==> config.mk <==
export PLATFORM = asap7
export DESIGN_NAME = mem_access_unit
export DESIGN_NICKNAME = d
export VERILOG_FILES = /design/src/rtl/mem_access_unit.sv
export SDC_FILE = /design/constraint.sdc
export NUM_CORES = 1
export LEC_CHECK = 0
export BUFFER_PORTS_ARGS = -buffer_cell BUFx2_ASAP7_75t_R
export CELL_PAD_IN_SITES_DETAIL_PLACEMENT = 1
export CELL_PAD_IN_SITES_GLOBAL_PLACEMENT = 1
export CORE_ASPECT_RATIO = 0.7
export CORE_MARGIN = 0.75
export CORE_UTILIZATION = 40
export CORNER = TC
export CTS_BUF_LIST = BUFx16f_ASAP7_75t_R
export DETAILED_ROUTE_END_ITERATION = 8
export GPL_TIMING_DRIVEN = 0
export PLACE_DENSITY = 0.84
export SLEW_MARGIN = 10
export SYNTH_ARGS = -nofsm -noshare
export SYNTH_HDL_FRONTEND = slang
export SYNTH_SLANG_ARGS = --single-unit
==> constraint.sdc <==
# times in ps, capacitances in fF
create_clock -name Clk -period 355 [get_ports Clk]
set_input_delay 106.5 -clock Clk [delete_from_list [all_inputs] [get_ports Clk]]
set_output_delay 106.5 -clock Clk [all_outputs]
set_load 1 [all_outputs]
==> src/rtl/mem_access_unit.sv <==
// Load/store front end to a word-wide memory: byte/half/word accesses, sub-word stores by read-modify-write.
// Optional macro MEM_MISALIGN_TRAP_EN: misaligned half/word accesses skip memory and complete at once with misalign=1.
module mem_access_unit #(
  parameter int ADDR_W = 32
) (
  input  logic              Clk,
  input  logic              Rst_n,
  input  logic              req,
  input  logic              we,
  input  logic [1:0]        size,
  input  logic              signExt,
  input  logic [ADDR_W-1:0] cpuAddr,
  input  logic [31:0]       cpuWData,
  output logic              ready,
  output logic              done,
  output logic [31:0]       rData,
  output logic              misalign,
  output logic [31:0]       memAddress,
  output logic [31:0]       memWriteData,
  output logic              memWriteEnable,
  input  logic [31:0]       memData
);

  // state   | meaning
  // S_IDLE  | waiting for req, ready=1
  // S_READ  | memData sampled: load extract or store merge
  // S_WRITE | memWriteEnable=1 for one cycle
  // S_DONE  | done pulse, back to idle
  typedef enum logic [1:0] {S_IDLE, S_READ, S_WRITE, S_DONE} state_t;

  state_t      state_q, state_d;
  logic        we_q, we_d;
  logic [1:0]  size_q, size_d;
  logic        sext_q, sext_d;
  logic [1:0]  lo_q, lo_d;
  logic [31:0] wdata_q, wdata_d;
  logic [31:0] merge_q, merge_d;
  logic [31:0] rdata_q, rdata_d;
  logic [31:0] maddr_q, maddr_d;
`ifdef MEM_MISALIGN_TRAP_EN
  logic        mis_q, mis_d;
`endif

  logic        req_mis;
  logic [1:0]  req_lo;
  logic [4:0]  sh_amt;
  logic [31:0] rd_shift, lane_mask, load_val, merged;

  assign req_mis = (size == 2'b01 && cpuAddr[0]) || (size[1] && cpuAddr[1:0] != 2'b00);
  // Low bits are forced aligned per access size; with the trap enabled misaligned requests never use them.
  assign req_lo  = (size == 2'b00) ? cpuAddr[1:0] :
                   (size == 2'b01) ? {cpuAddr[1], 1'b0} : 2'b00;

  assign sh_amt    = {lo_q, 3'b000};
  assign rd_shift  = memData >> sh_amt;
  assign lane_mask = ((size_q == 2'b00) ? 32'h0000_00FF : 32'h0000_FFFF) << sh_amt;
  assign merged    = (memData & ~lane_mask) | ((wdata_q << sh_amt) & lane_mask);

  always_comb begin
    case (size_q)
      2'b00:   load_val = {{24{sext_q & rd_shift[7]}}, rd_shift[7:0]};
      2'b01:   load_val = {{16{sext_q & rd_shift[15]}}, rd_shift[15:0]};
      default: load_val = memData;
    endcase
  end

  always_comb begin
    state_d = state_q;
    we_d    = we_q;
    size_d  = size_q;
    sext_d  = sext_q;
    lo_d    = lo_q;
    wdata_d = wdata_q;
    merge_d = merge_q;
    rdata_d = rdata_q;
    maddr_d = maddr_q;
`ifdef MEM_MISALIGN_TRAP_EN
    mis_d   = mis_q;
`endif
    case (state_q)
      S_IDLE: begin
        if (req) begin
          we_d    = we;
          size_d  = size;
          sext_d  = signExt;
          lo_d    = req_lo;
          wdata_d = cpuWData;
          maddr_d = 32'(cpuAddr >> 2);
          if (!we)          state_d = S_READ;
          else if (size[1]) state_d = S_WRITE;
          else              state_d = S_READ;
`ifdef MEM_MISALIGN_TRAP_EN
          mis_d = req_mis;
          if (req_mis) state_d = S_DONE;
`endif
        end
      end
      S_READ: begin
        if (we_q) begin
          merge_d = merged;
          state_d = S_WRITE;
        end else begin
          rdata_d = load_val;
          state_d = S_DONE;
        end
      end
      S_WRITE: state_d = S_DONE;
      default: state_d = S_IDLE;
    endcase
  end

  always_ff @(posedge Clk or negedge Rst_n) begin
    if (!Rst_n) begin
      state_q <= S_IDLE;
      we_q    <= 1'b0;
      size_q  <= 2'b00;
      sext_q  <= 1'b0;
      lo_q    <= 2'b00;
      wdata_q <= '0;
      merge_q <= '0;
      rdata_q <= '0;
      maddr_q <= '0;
`ifdef MEM_MISALIGN_TRAP_EN
      mis_q   <= 1'b0;
`endif
    end else begin
      state_q <= state_d;
      we_q    <= we_d;
      size_q  <= size_d;
      sext_q  <= sext_d;
      lo_q    <= lo_d;
      wdata_q <= wdata_d;
      merge_q <= merge_d;
      rdata_q <= rdata_d;
      maddr_q <= maddr_d;
`ifdef MEM_MISALIGN_TRAP_EN
      mis_q   <= mis_d;
`endif
    end
  end

  assign ready          = (state_q == S_IDLE);
  assign done           = (state_q == S_DONE);
  assign rData          = rdata_q;
  assign memAddress     = maddr_q;
  assign memWriteEnable = (state_q == S_WRITE);
  assign memWriteData   = (state_q != S_WRITE) ? 32'h0 : (size_q[1] ? wdata_q : merge_q);
`ifdef MEM_MISALIGN_TRAP_EN
  assign misalign = (state_q == S_DONE) && mis_q;
`else
  assign misalign = 1'b0;
  logic unused_ok;
  assign unused_ok = req_mis;
`endif

endmodule

=== Word-level counts from Yosys, hierarchy flattened ===
Index checks and enable logic that the tools add are counted.

* Add/sub/neg operators: 0
* Multipliers: 0
* Divide/modulo/power cells: 0
* Magnitude comparators: 0
* Equality and inequality tests: 7
* Shift operators: 3
* Muxes and demuxes: 11
* Bitwise gates (word level): 7
* Reductions and logical operators: 6

{| class="wikitable"
|+ Operators by type and width
! kind !! number
|-
| $and A32 B32 Y32 || 2
|-
| $mux W32 || 2
|-
| $pmux W32 S2 || 1
|-
| $not A32 Y32 || 1
|-
| $or A32 B32 Y32 || 1
|-
| $shl A16 B5 Y32 || 1
|-
| $shl A32 B5 Y32 || 1
|-
| $shr A32 B5 Y16 || 1
|-
| $mux W16 || 1
|-
| $mux W2 || 5
|-
| $eq A2 B1 Y1 const B || 3
|-
| $logic_not A2 Y1 || 3
|-
| $pmux W2 S3 || 1
|-
| $reduce_and A2 Y1 || 3
|-
| $eq A2 B2 Y1 const B || 2
|-
| $ne A2 B2 Y1 const B || 2
|-
| $and A1 B1 Y1 || 2
|-
| $mux W1 || 1
|-
| $not A1 Y1 || 1
|}

* Register bits after elaboration: 134
* Latch bits: 0
* Memory bits (writable): 0
* ROM bits: 0
* Input port bits: 103
* Output and inout port bits: 100
* Word-level logic and storage cells: 43
* Memories kept: 0

=== Depth between registers and ports, before layout ===
Gate-level depths: netlist of the first run.

* Depth in word-level cells: 6
* Depth in mapped cells: 8
* Gate-level depth less buffers: 5

=== Worst setup path after synthesis of the first run ===
Ideal clock, no wire load.

* Path type: register to output
* From: reg size_q[1]
* To: out memWriteData[19]
* Data arrival time: 216.7 ps
* Required time: 248.5 ps
* Path slack: 31.8 ps
* Stages on the path, launching flop included: 7
* Buffers on the path: 3
* Cells stage by stage: DFFASRHQNx1 BUFx4f INVx1 BUFx2 BUFx2 NAND2x1 OA211x2

* Word-level cells in the longest chain between the ends: 2

{| class="wikitable"
|+ RTL lines
! what !! line !! source
|-
| start: declaration || 33 || <nowiki>logic [1:0] size_q, size_d;</nowiki>
|-
| start signal: assignment || 129 || <nowiki>size_q <= size_d;</nowiki>
|-
| $mux W32 (2 in series) || 147 || <nowiki>assign memWriteData = (state_q != S_WRITE) ? 32'h0 : (size_q[1] ? wdata_q : merge_q);</nowiki>
|-
| end: declaration || 19 || <nowiki>output logic [31:0] memWriteData,</nowiki>
|}

Every way passes these cells.

=== Worst setup path after layout of the first run ===
* From: reg size_q[1]
* To: out memWriteData[2]

The elaborated chain is that of the path after synthesis.

==> impl_metrics.yaml, run 1 <==
outcome:
  outcome: "finished, violations left"
  violations: "setup timing"
place:
  finalWeightedCongestion: 0.573
  io_buffers: 199
  dpl_worst_slack_ps: -11.6
  post-dp-hpwl_um: 2510
worst_hold_path:
  hp-class: "reg -> reg"
final_layout:
  n_fill_cell: 1919
  diodes: 0
  area_delta_synth_final_pct: 31.1
  fin_nets: 1271
  drive_gt1_share_pct: 43.4
route:
  num_vias: 9259
  routedWlPerCell_um: 2.54
  ant_nets: 0
  via_per_inst: 7.22
  drc: 0
  routed_wl_um: 3260
  dr.pass1.iters: 4
  drtIter0Drc: 213
power_and_ir_drop:
  power.density_nw_per_um2: 21300
  p_int_w: 0.00191
  power.share.switching_pct: 37.7
  seq_power_share_pct: 29.1
  switchingPower_w: 0.00115
  leakage_nw: 111
  p_comb_share_pct: 52.7
  p_clk_share_pct: 18.3
  ir_drop_mv: 6.59
setup_path:
  crit_type: "reg -> out"
  cp_common_cell: "BUFx12f"
  slowest_delay_ps: 59
  end_kind: "primary output"
  crit_arrival_ps: 263
  cp_slowest_cell: "DFFASRHQNx1"
  worst_setup_path_start_kind: "flop"
  crit_required_ps: 249
  path_cells: "BUFx6f, INVx6, BUFx12f, BUFx12f, NAND2x1, OA211x2, BUFx3"
  cpLargestDelayFamily: "buffers and inverters"
  crit_fanout: 5
  path_buf_inv: 5
timing:
  tightest_slew_ps: 138
  rsz0062_at_grt: "yes"
  fin_worst_skew_ps: 6.85
  period_minus_slack_ps: 370
  whs_ps: 57.3
  hold_viol_final: 0
  worst_slack_ps: -14.8
  setup_viol: 32
  fin_crit_sh_pct: 104
  report.final.slew_viol_count: 0
  max_freq_mhz: 2700
  relSlewSlack_pct: 57.0
floorplanning:
  core_sq_um: 272
  ioPinCount: 203
  dieWidth_um: 21.3
  num_rows: 51
  initial_core_util_pct: 40.3
  dieArea_sq_um: 327
  die_h_um: 15.4
run:
  cap_violations: 0
synth:
  syn_area_sq_um: 110
  syn_area_per_cell_sq_um: 0.137
  seq_area_frac_synth_pct: 46.3
  synthDistinctLibCells: 31
  yosys_warnings: 1
  ys_ff_latch: 134
  synth_cells: 802
clock_network:
  tritoncts: "done"
  clock_latency_ps: 62
  cts-htree-levels: 4
  numCtsBuffers: 17
  clockBufferDepth: 2
  cts_root_buf: "BUFx16f"
  cts_hold_buf: 0
  clkTransAtPathRegs_ps: 12
  clock_sinks: 134
global_routing:
  overflow: 0
  grt_util_all_layers_pct: 12.1
  first_global_vias: 8691
  grt_max_degree: 52
  grt_pass1_wl_um: 4810
cell usage in the layout, fill, tap and decap left out, types with 8 or more instances in the layout:
| cell | count |
|---|---|
| DFFASRHQNx1 | 134 |
| OR3x1 | 23 |
| BUFx3 | 40 |
| AND2x2 | 90 |
| NOR2x1 | 22 |
| BUFx6f | 10 |
| INVx1 | 108 |
| OA211x2 | 75 |
| INVx2 | 8 |
| OAI21x1 | 8 |
| BUFx2 | 215 |
| NAND2x1 | 60 |
| TIEHIx1 | 134 |
| OA22x2 | 16 |
| BUFx16f | 17 |
| AO21x1 | 112 |
| AOI21x1 | 27 |
| AND3x1 | 21 |
cells by family (layout without fill, tap and decap cells):
logic type      Yosys count  after routing  share of synthesized area [%]
other cells               2            137                         0.0797
compound gates          262            262                           25.9
simple gates            228            228                           18.6
flops                   134            134                           46.3
buf+inv                 176            419                           9.14
cells in the mapped netlist:
library cell / instances / area share [%]
AND2x2: 91 / 7.3
AND2x4: 1 / 0.13
AND3x1: 21 / 1.7
AND5x2: 1 / 0.27
AO21x1: 112 / 8.9
AO221x1: 1 / 0.13
AO222x2: 7 / 1.1
AO22x1: 2 / 0.24
AO32x1: 4 / 0.43
AOI211x1: 1 / 0.16
AOI21x1: 27 / 2.9
BUFx2: 50 / 3.3
BUFx3: 9 / 0.72
BUFx4f: 2 / 0.21
BUFx6f: 3 / 0.40
DFFASRHQNx1: 134 / 46
INVx1: 110 / 4.4
INVx2: 2 / 0.11
NAND2x1: 65 / 5.2
NAND2x2: 2 / 0.27
NAND3x1: 1 / 0.15
NOR2x1: 22 / 1.8
OA211x2: 75 / 8.0
OA21x2: 3 / 0.28
OA22x2: 16 / 2.1
OAI21x1: 8 / 0.85
OAI22x1: 6 / 0.80
OR3x1: 23 / 1.8
OR4x1: 1 / 0.093
TIEHIx1: 1 / 0.040
TIELOx1: 1 / 0.040
through the flow:
step	area, sq um	util, %	setup TNS, ps	power, W	cells
2_1_floorplan	116	-	0	0.00197	937
3_3_place_gp	133	48.9	-97.5	0.00235	1238
3_5_place_dp	134	49.3	-156	0.00238	1240
4_1_cts	143	52.7	-429	0.00304	1280
5_1_grt	144	52.9	-606	0.00316	1282
6_report	144	52.9	-348	0.00306	1282
area by class of cell:
class | count | area, sq um | area share [%]
Multi-Input combinational cell | 490 | 49.2 | 34.2
Inverter | 112 | 5.02 | 3.49
Clock buffer | 17 | 5.45 | 3.79
Buffer | 64 | 6.36 | 4.42
Sequential cell | 134 | 50.8 | 35.3
Clock inverter | 14 | 1.06 | 0.740
Tap cell | 102 | 2.97 | 2.07
Tie cell | 137 | 5.99 | 4.16
Timing Repair Buffer | 212 | 17.1 | 11.9
flip-flops by register name, indices dropped and copies added, names as in the netlist:
signal      cells
state_q         2
merge_q        32
size_q          2
sext_q          1
rData          32
we_q            1
wdata_q        32
lo_q            2
memAddress     30
what timing repair did:
action / in CTS / in global routing
setup endpoints to repair: 33 / 32
pin swaps: 17 / 2
cloned: 3 / 0
gates resized for setup: 70 / 7
setup buffers: 6 / 2
layer usage:
metal	track usage [%]	share of wire (%)	vias to the layer above	wire (um)
M1	-	-	3276	-
M2	28.7	38	5103	1230
M3	22.5	45	763	1450
M4	5.46	15	117	477
M5	2.89	3.1	0	102
M6	0	0	0	0
M7	0	0	-	0
path summary, 6_finish.rpt:
check | cells after the start | end | slack [ps] | start
max in group asynchronous | 3 | memAddress[9]$_DFFE_PN0P_ | 148 | Rst_n
max | 7 | memWriteData[2] | -15 | size_q[1]$_DFFE_PN0P_
min reg2reg | 1 | merge_q[22]$_DFFE_PN0P_ | 57 | merge_q[22]$_DFFE_PN0P_
min | 1 | merge_q[22]$_DFFE_PN0P_ | 57 | merge_q[22]$_DFFE_PN0P_
min in group asynchronous | 1 | wdata_q[26]$_DFFE_PN0P_ | 59 | Rst_n
max reg2reg | 6 | merge_q[20]$_DFFE_PN0P_ | 50 | lo_q[0]$_DFFE_PN0P_
power groups by stage:
stage	sequential, W	combinational [W]	clock, W
floorplan	0.000868	0.00111	0
global placement	0.000892	0.00146	0
detailed placement	0.000895	0.00148	0
CTS	0.000889	0.00159	0.000562
global route	0.000901	0.00168	0.000575
finish	0.000890	0.00161	0.000559
Power figures use the tool's default switching activity.
==> run 2: changes to the inputs <==
CTS_BUF_LIST = BUFx8_ASAP7_75t_R   (was BUFx16f_ASAP7_75t_R)
==> run 2 against run 1 <==
Compared with the run above: clock skew is 2.2 ps lower; routed wire length down 0.37%; the flow still finishes with violations (setup timing); highest routed layer unchanged; power is 6.1% lower.
==> impl_metrics.yaml, run 2 (same netlist as run 1, synthesis figures left out) <==
setup_path:
  worstSetupPathDepth: 7
  r2r_setup_slack_ps: 51
  crit_fanout: 5
  end_kind: "primary output"
  worst_setup_path_start_kind: "flop"
  cp_common_cell: "BUFx12f"
  crit_required_ps: 249
  path_cells: "BUFx6f, INVx6, BUFx12f, BUFx12f, NAND2x1, OA211x2, BUFx3"
  crit_arrival_ps: 270
  crit_start: "size_q[1]$_DFFE_PN0P_"
  reg2reg_depth: 6
  cp_slowest_cell: "DFFASRHQNx1"
  path_buf_inv: 5
  slowest_delay_ps: 60
  r2r-end: "merge_q[22]$_DFFE_PN0P_"
  endpoint: "memWriteData[28]"
  cpLargestDelayFamily: "buffers and inverters"
  crit_type: "reg -> out"
  worstReg2RegStart: "lo_q[0]$_DFFE_PN0P_"
global_routing:
  use_m4_pct: 5.68
  m3_usage_pct: 22.3
  grt_busiest_layer: "M2"
  first_global_vias: 8672
  overflow: 0
  grt_pass1_wl_um: 4800
  grt_max_degree: 52
  grt_util_all_layers_pct: 12.1
  grt_util_m2_pct: 28.7
route:
  drtIter0Drc: 237
  dr_wl_m3_um: 1440
  via_per_inst: 7.22
  ant_nets: 0
  drc: 0
  routed_wl_um: 3250
  wl_m2_um: 1220
  routedWlPerCell_um: 2.53
  dr.pass1.iters: 4
  num_vias: 9259
  route.m4.wl_um: 486
final_layout:
  n_fill_cell: 1909
  final_common_cell: "BUFx2"
  drive_gt1_share_pct: 43.6
  postLayoutCoreUtil_pct: 52.1
  diodes: 0
  fin_nets: 1271
  area_delta_synth_final_pct: 29.1
  mostFrequentLayoutCells: "217 x BUFx2, 134 x DFFASRHQNx1, 134 x TIEHIx1"
timing:
  setup_viol: 32
  relSlewSlack_pct: 54.3
  period_minus_slack_ps: 377
  report.final.slew_viol_count: 0
  worst_slack_ps: -21.7
  tightest_slew_ps: 146
  hold_viol_final: 0
  fin_worst_skew_ps: 4.67
  rsz0062_at_grt: "yes"
  max_freq_mhz: 2650
  fin_crit_sh_pct: 106
clock_network:
  tritoncts: "done"
  clockBufferDepth: 2
  cts-htree-levels: 4
  clkTransAtPathRegs_ps: 16
  numCtsBuffers: 17
  clock_latency_ps: 64
  clock_sinks: 134
  cts_root_buf: "BUFx8"
place:
  io_buffers: 199
  finalWeightedCongestion: 0.573
  dpl_worst_slack_ps: -11.6
  post-dp-hpwl_um: 2510
floorplanning:
  core_sq_um: 272
  dieArea_sq_um: 327
  num_rows: 51
  initial_core_util_pct: 40.3
  ioPinCount: 203
  dieWidth_um: 21.3
  die_h_um: 15.4
power_and_ir_drop:
  ir_drop_mv: 6.06
  power.density_nw_per_um2: 20300
  leakage_nw: 107
run:
  cap_violations: 0
outcome:
  outcome: "finished, violations left"
  violations: "setup timing"
worst_hold_path:
  hp-class: "in -> async"
## run 2: cell types whose count changed in the layout (fill, tap and decap cells not counted)
cell,delta
NAND2x2,+3
BUFx16f,-17
BUFx2,+2
INVx2,-1
NAND2x1,-3
BUFx8,+18
BUFx3,-2
## run 2: report_power, final
part	internal (W)	switching (W)
Sequential	0.000743	0.000146
Clock	0.000186	0.000185
Combinational	0.000820	0.000794
## run 2: worst register-to-register path: cells and delay by family, from the launching register on
kind	cells	stage delay, ps
AO/OA/AOI/OAI	3	86
flip-flops	1	84
buffers and inverters	2	81
AND/OR/NAND/NOR	1	31
## run 2: worst min path at each step
stage / from / endpoint / slack [ps] / depth (start not counted)
after floorplan: merge_q[18]$_DFFE_PN0P_ / merge_q[18]$_DFFE_PN0P_ / 55 / 1
after global placement: merge_q[20]$_DFFE_PN0P_ / merge_q[20]$_DFFE_PN0P_ / 57 / 1
after CTS: merge_q[23]$_DFFE_PN0P_ / merge_q[23]$_DFFE_PN0P_ / 57 / 1
after global routing: Rst_n / wdata_q[26]$_DFFE_PN0P_ / 53 / 1
after detailed placement: merge_q[20]$_DFFE_PN0P_ / merge_q[20]$_DFFE_PN0P_ / 57 / 1
final: Rst_n / wdata_q[26]$_DFFE_PN0P_ / 55 / 1
## run 2: timing repair
action	CTS	global route
setup buffers	6	2
endpoints found under the setup margin	33	32
gates cloned	3	0
gates resized for setup	68	10
hold buffers	0	0
pin swaps	14	8
## run 2: cell type report
cell class	instances	area [sq um]	share of cell area (%)
Clock buffer	18	3.15	2.22
Clock inverter	13	1.01	0.710
Multi-Input combinational cell	490	49.4	34.8
Tap cell	102	2.97	2.10
Inverter	112	5.02	3.54
Buffer	64	6.34	4.48
Sequential cell	134	50.8	35.9
Tie cell	137	5.99	4.23
Timing Repair Buffer	212	17.0	12.0
## run 2: per-layer routing
| layer | share of wire, % | vias up |
|---|---|---|
| M6 | 0 | 0 |
| M5 | 3.1 | 0 |
| M2 | 38 | 5048 |
| M7 | 0 | - |
| M4 | 15 | 119 |
| M1 | - | 3276 |
| M3 | 44 | 816 |
## run 2: metrics by stage
step / cell area [sq um] / cells / hold WS [ps] / total power [W] / TNS, ps
after floorplan: 116 / 937 / 55.1 / 0.00197 / 0
after global placement: 133 / 1238 / 56.8 / 0.00235 / -97.5
after detailed placement: 134 / 1240 / 57.4 / 0.00238 / -156
after CTS: 141 / 1280 / 57.3 / 0.00285 / -558
after global routing: 142 / 1282 / 53.4 / 0.00297 / -854
final: 142 / 1282 / 54.9 / 0.00287 / -564
==> run 3: changes to the inputs <==
MAX_ROUTING_LAYER = M5   (was unset)
RECOVER_POWER = 25   (was unset)
SETUP_SLACK_MARGIN = 10.0   (was unset)
==> run 3 against run 2 <==
Compared with the run above: the flow still finishes with violations (setup timing); utilization fell by 0.14 points; register-to-register slack lost 2 ps; final area down 0.28%; flip-flop and latch count did not move; sequential power about the same; highest routed layer unchanged; worst hold slack better by 2.1 ps.
==> impl_metrics.yaml, run 3 (same netlist as run 1, synthesis figures left out) <==
global_routing:
  first_global_vias: 8627
  grt_util_all_layers_pct: 15.7
  grt_max_degree: 52
  overflow: 0
  grt_pass1_wl_um: 4810
floorplanning:
  num_rows: 51
  ioPinCount: 203
  initial_core_util_pct: 40.3
  core_sq_um: 272
  dieArea_sq_um: 327
  die_h_um: 15.4
  dieWidth_um: 21.3
final_layout:
  fin_area_sq_um: 141
  area_delta_synth_final_pct: 28.7
  final_cells: 1282
  diodes: 0
  mostFrequentLayoutCells: "219 x BUFx2, 134 x DFFASRHQNx1, 134 x TIEHIx1"
  drive_gt1_share_pct: 43.6
  fin_nets: 1271
  n_fill_cell: 1912
  final_common_cell: "BUFx2"
route:
  drc: 0
  via_per_inst: 7.22
  ant_nets: 0
  routed_wl_um: 3250
  routedWlPerCell_um: 2.54
  drtIter0Drc: 239
  dr.pass1.iters: 4
  num_vias: 9252
clock_network:
  clock_sinks: 134
  clkTransAtPathRegs_ps: 16
  numCtsBuffers: 17
  cts-htree-levels: 4
  clockBufferDepth: 2
  cts_root_buf: "BUFx8"
  clock_latency_ps: 65
  tritoncts: "done"
setup_path:
  crit_arrival_ps: 271
  crit_type: "reg -> out"
  slowest_delay_ps: 60
  r2r_setup_slack_ps: 49
  end_kind: "primary output"
  path_cells: "BUFx6f, INVx6, BUFx12f, BUFx12f, NAND2x1, OA211x2, BUFx3"
  cp_common_cell: "BUFx12f"
  path_buf_inv: 5
  reg2reg_depth: 6
  worstReg2RegStart: "lo_q[0]$_DFFE_PN0P_"
  cpLargestDelayFamily: "buffers and inverters"
  crit_required_ps: 249
  r2r-end: "merge_q[22]$_DFFE_PN0P_"
  worst_setup_path_start_kind: "flop"
  crit_fanout: 5
  cp_slowest_cell: "DFFASRHQNx1"
timing:
  report.final.slew_viol_count: 0
  relSlewSlack_pct: 31.6
  fin_crit_sh_pct: 106
  hold_viol_final: 0
  tightest_slew_ps: 219
  period_minus_slack_ps: 378
  setup_viol: 32
  worst_slack_ps: -22.7
  rsz0062_at_grt: "yes"
  whs_ps: 57.1
  fin_worst_skew_ps: 5.49
  max_freq_mhz: 2650
power_and_ir_drop:
  power.density_nw_per_um2: 20300
  p_comb_share_pct: 56.2
  p_int_w: 0.00175
  power.share.switching_pct: 39.2
  seq_power_share_pct: 31.0
  switchingPower_w: 0.00112
  ir_drop_mv: 6.07
  p_clk_share_pct: 12.9
  leakage_nw: 106
place:
  placed_area_sq_um: 134
  post-dp-hpwl_um: 2510
  io_buffers: 199
  finalWeightedCongestion: 0.646
  place_inst: 1240
outcome:
  violations: "setup timing"
  outcome: "finished, violations left"
worst_hold_path:
  whs_path_depth: 1
  hp-class: "reg -> reg"
  hp-start: "merge_q[22]$_DFFE_PN0P_"
  hold_path_end: "merge_q[22]$_DFFE_PN0P_"
run:
  cap_violations: 0
run 3: timing repair:
action	CTS	global route
gates cloned	3	0
setup buffers	6	2
resized for setup	68	10
pin swaps	15	8
setup endpoints to repair	33	32
hold buffers	0	0
hold endpoints to repair	0	0
run 3: power groups by stage:
| stage | registers, W | clock network (W) | logic (W) |
|---|---|---|---|
| final | 0.000890 | 0.000370 | 0.00161 |
| after global routing | 0.000900 | 0.000385 | 0.00168 |
| after CTS | 0.000885 | 0.000372 | 0.00159 |
| after detailed placement | 0.000895 | 0 | 0.00148 |
| after global placement | 0.000892 | 0 | 0.00146 |
| after floorplan | 0.000868 | 0 | 0.00111 |
run 3: routing by layer:
layer | track usage, % | vias to the layer above | wire length (um)
M1 | - | 3276 | -
M7 | - | - | 0
M2 | 29.3 | 5086 | 1260
M6 | - | 0 | 0
M4 | 5.10 | 115 | 450
M5 | 2.66 | 0 | 100
M3 | 22.4 | 775 | 1440
run 3: area by class of cell:
class                   instances  area, sq um  share of cell area, %
flip-flops and latches        134         50.8                   36.0
multi-input cells             490         49.4                   34.9
repair buffers                212         16.7                   11.8
plain buffers                  64         6.34                   4.49
tie cells                     137         5.99                   4.24
inverters                     112         5.02                   3.55
clock buffers                  18         3.15                   2.23
well taps                     102         2.97                   2.11
clock inverters                13         1.01                  0.712
run 3: how the worst max path moves through the flow:
| stage | cells after the start | endpoint | start |
|---|---|---|---|
| after global placement | 7 | memWriteData[22] | size_q[1]$_DFFE_PN0P_ |
| final | 7 | memWriteData[2] | size_q[1]$_DFFE_PN0P_ |
| after global routing | 7 | memWriteData[4] | size_q[1]$_DFFE_PN0P_ |
| after CTS | 7 | memWriteData[27] | size_q[1]$_DFFE_PN0P_ |
| after detailed placement | 7 | memWriteData[28] | size_q[1]$_DFFE_PN0P_ |
| after floorplan | 6 | memWriteData[19] | size_q[1]$_DFFE_PN0P_ |
run 3: metrics by stage:
stage	setup WS [ps]	total power (W)	util [%]	setup TNS [ps]
5_1_grt	-31.5	0.00296	51.9	-862
4_1_cts	-21.2	0.00285	51.8	-560
3_3_place_gp	-7.72	0.00235	48.9	-98.4
3_5_place_dp	-11.7	0.00238	49.3	-157
6_report	-22.7	0.00287	51.9	-600
2_1_floorplan	31.8	0.00197	-	0
run 3: worst reg2reg max path, stage by stage (launching register included):
cell         delay, ps
DFFASRHQNx1         84
BUFx3               46
NAND2x2             32
OAI21x1             26
BUFx3               35
OA211x2             45
OAI22x1             14
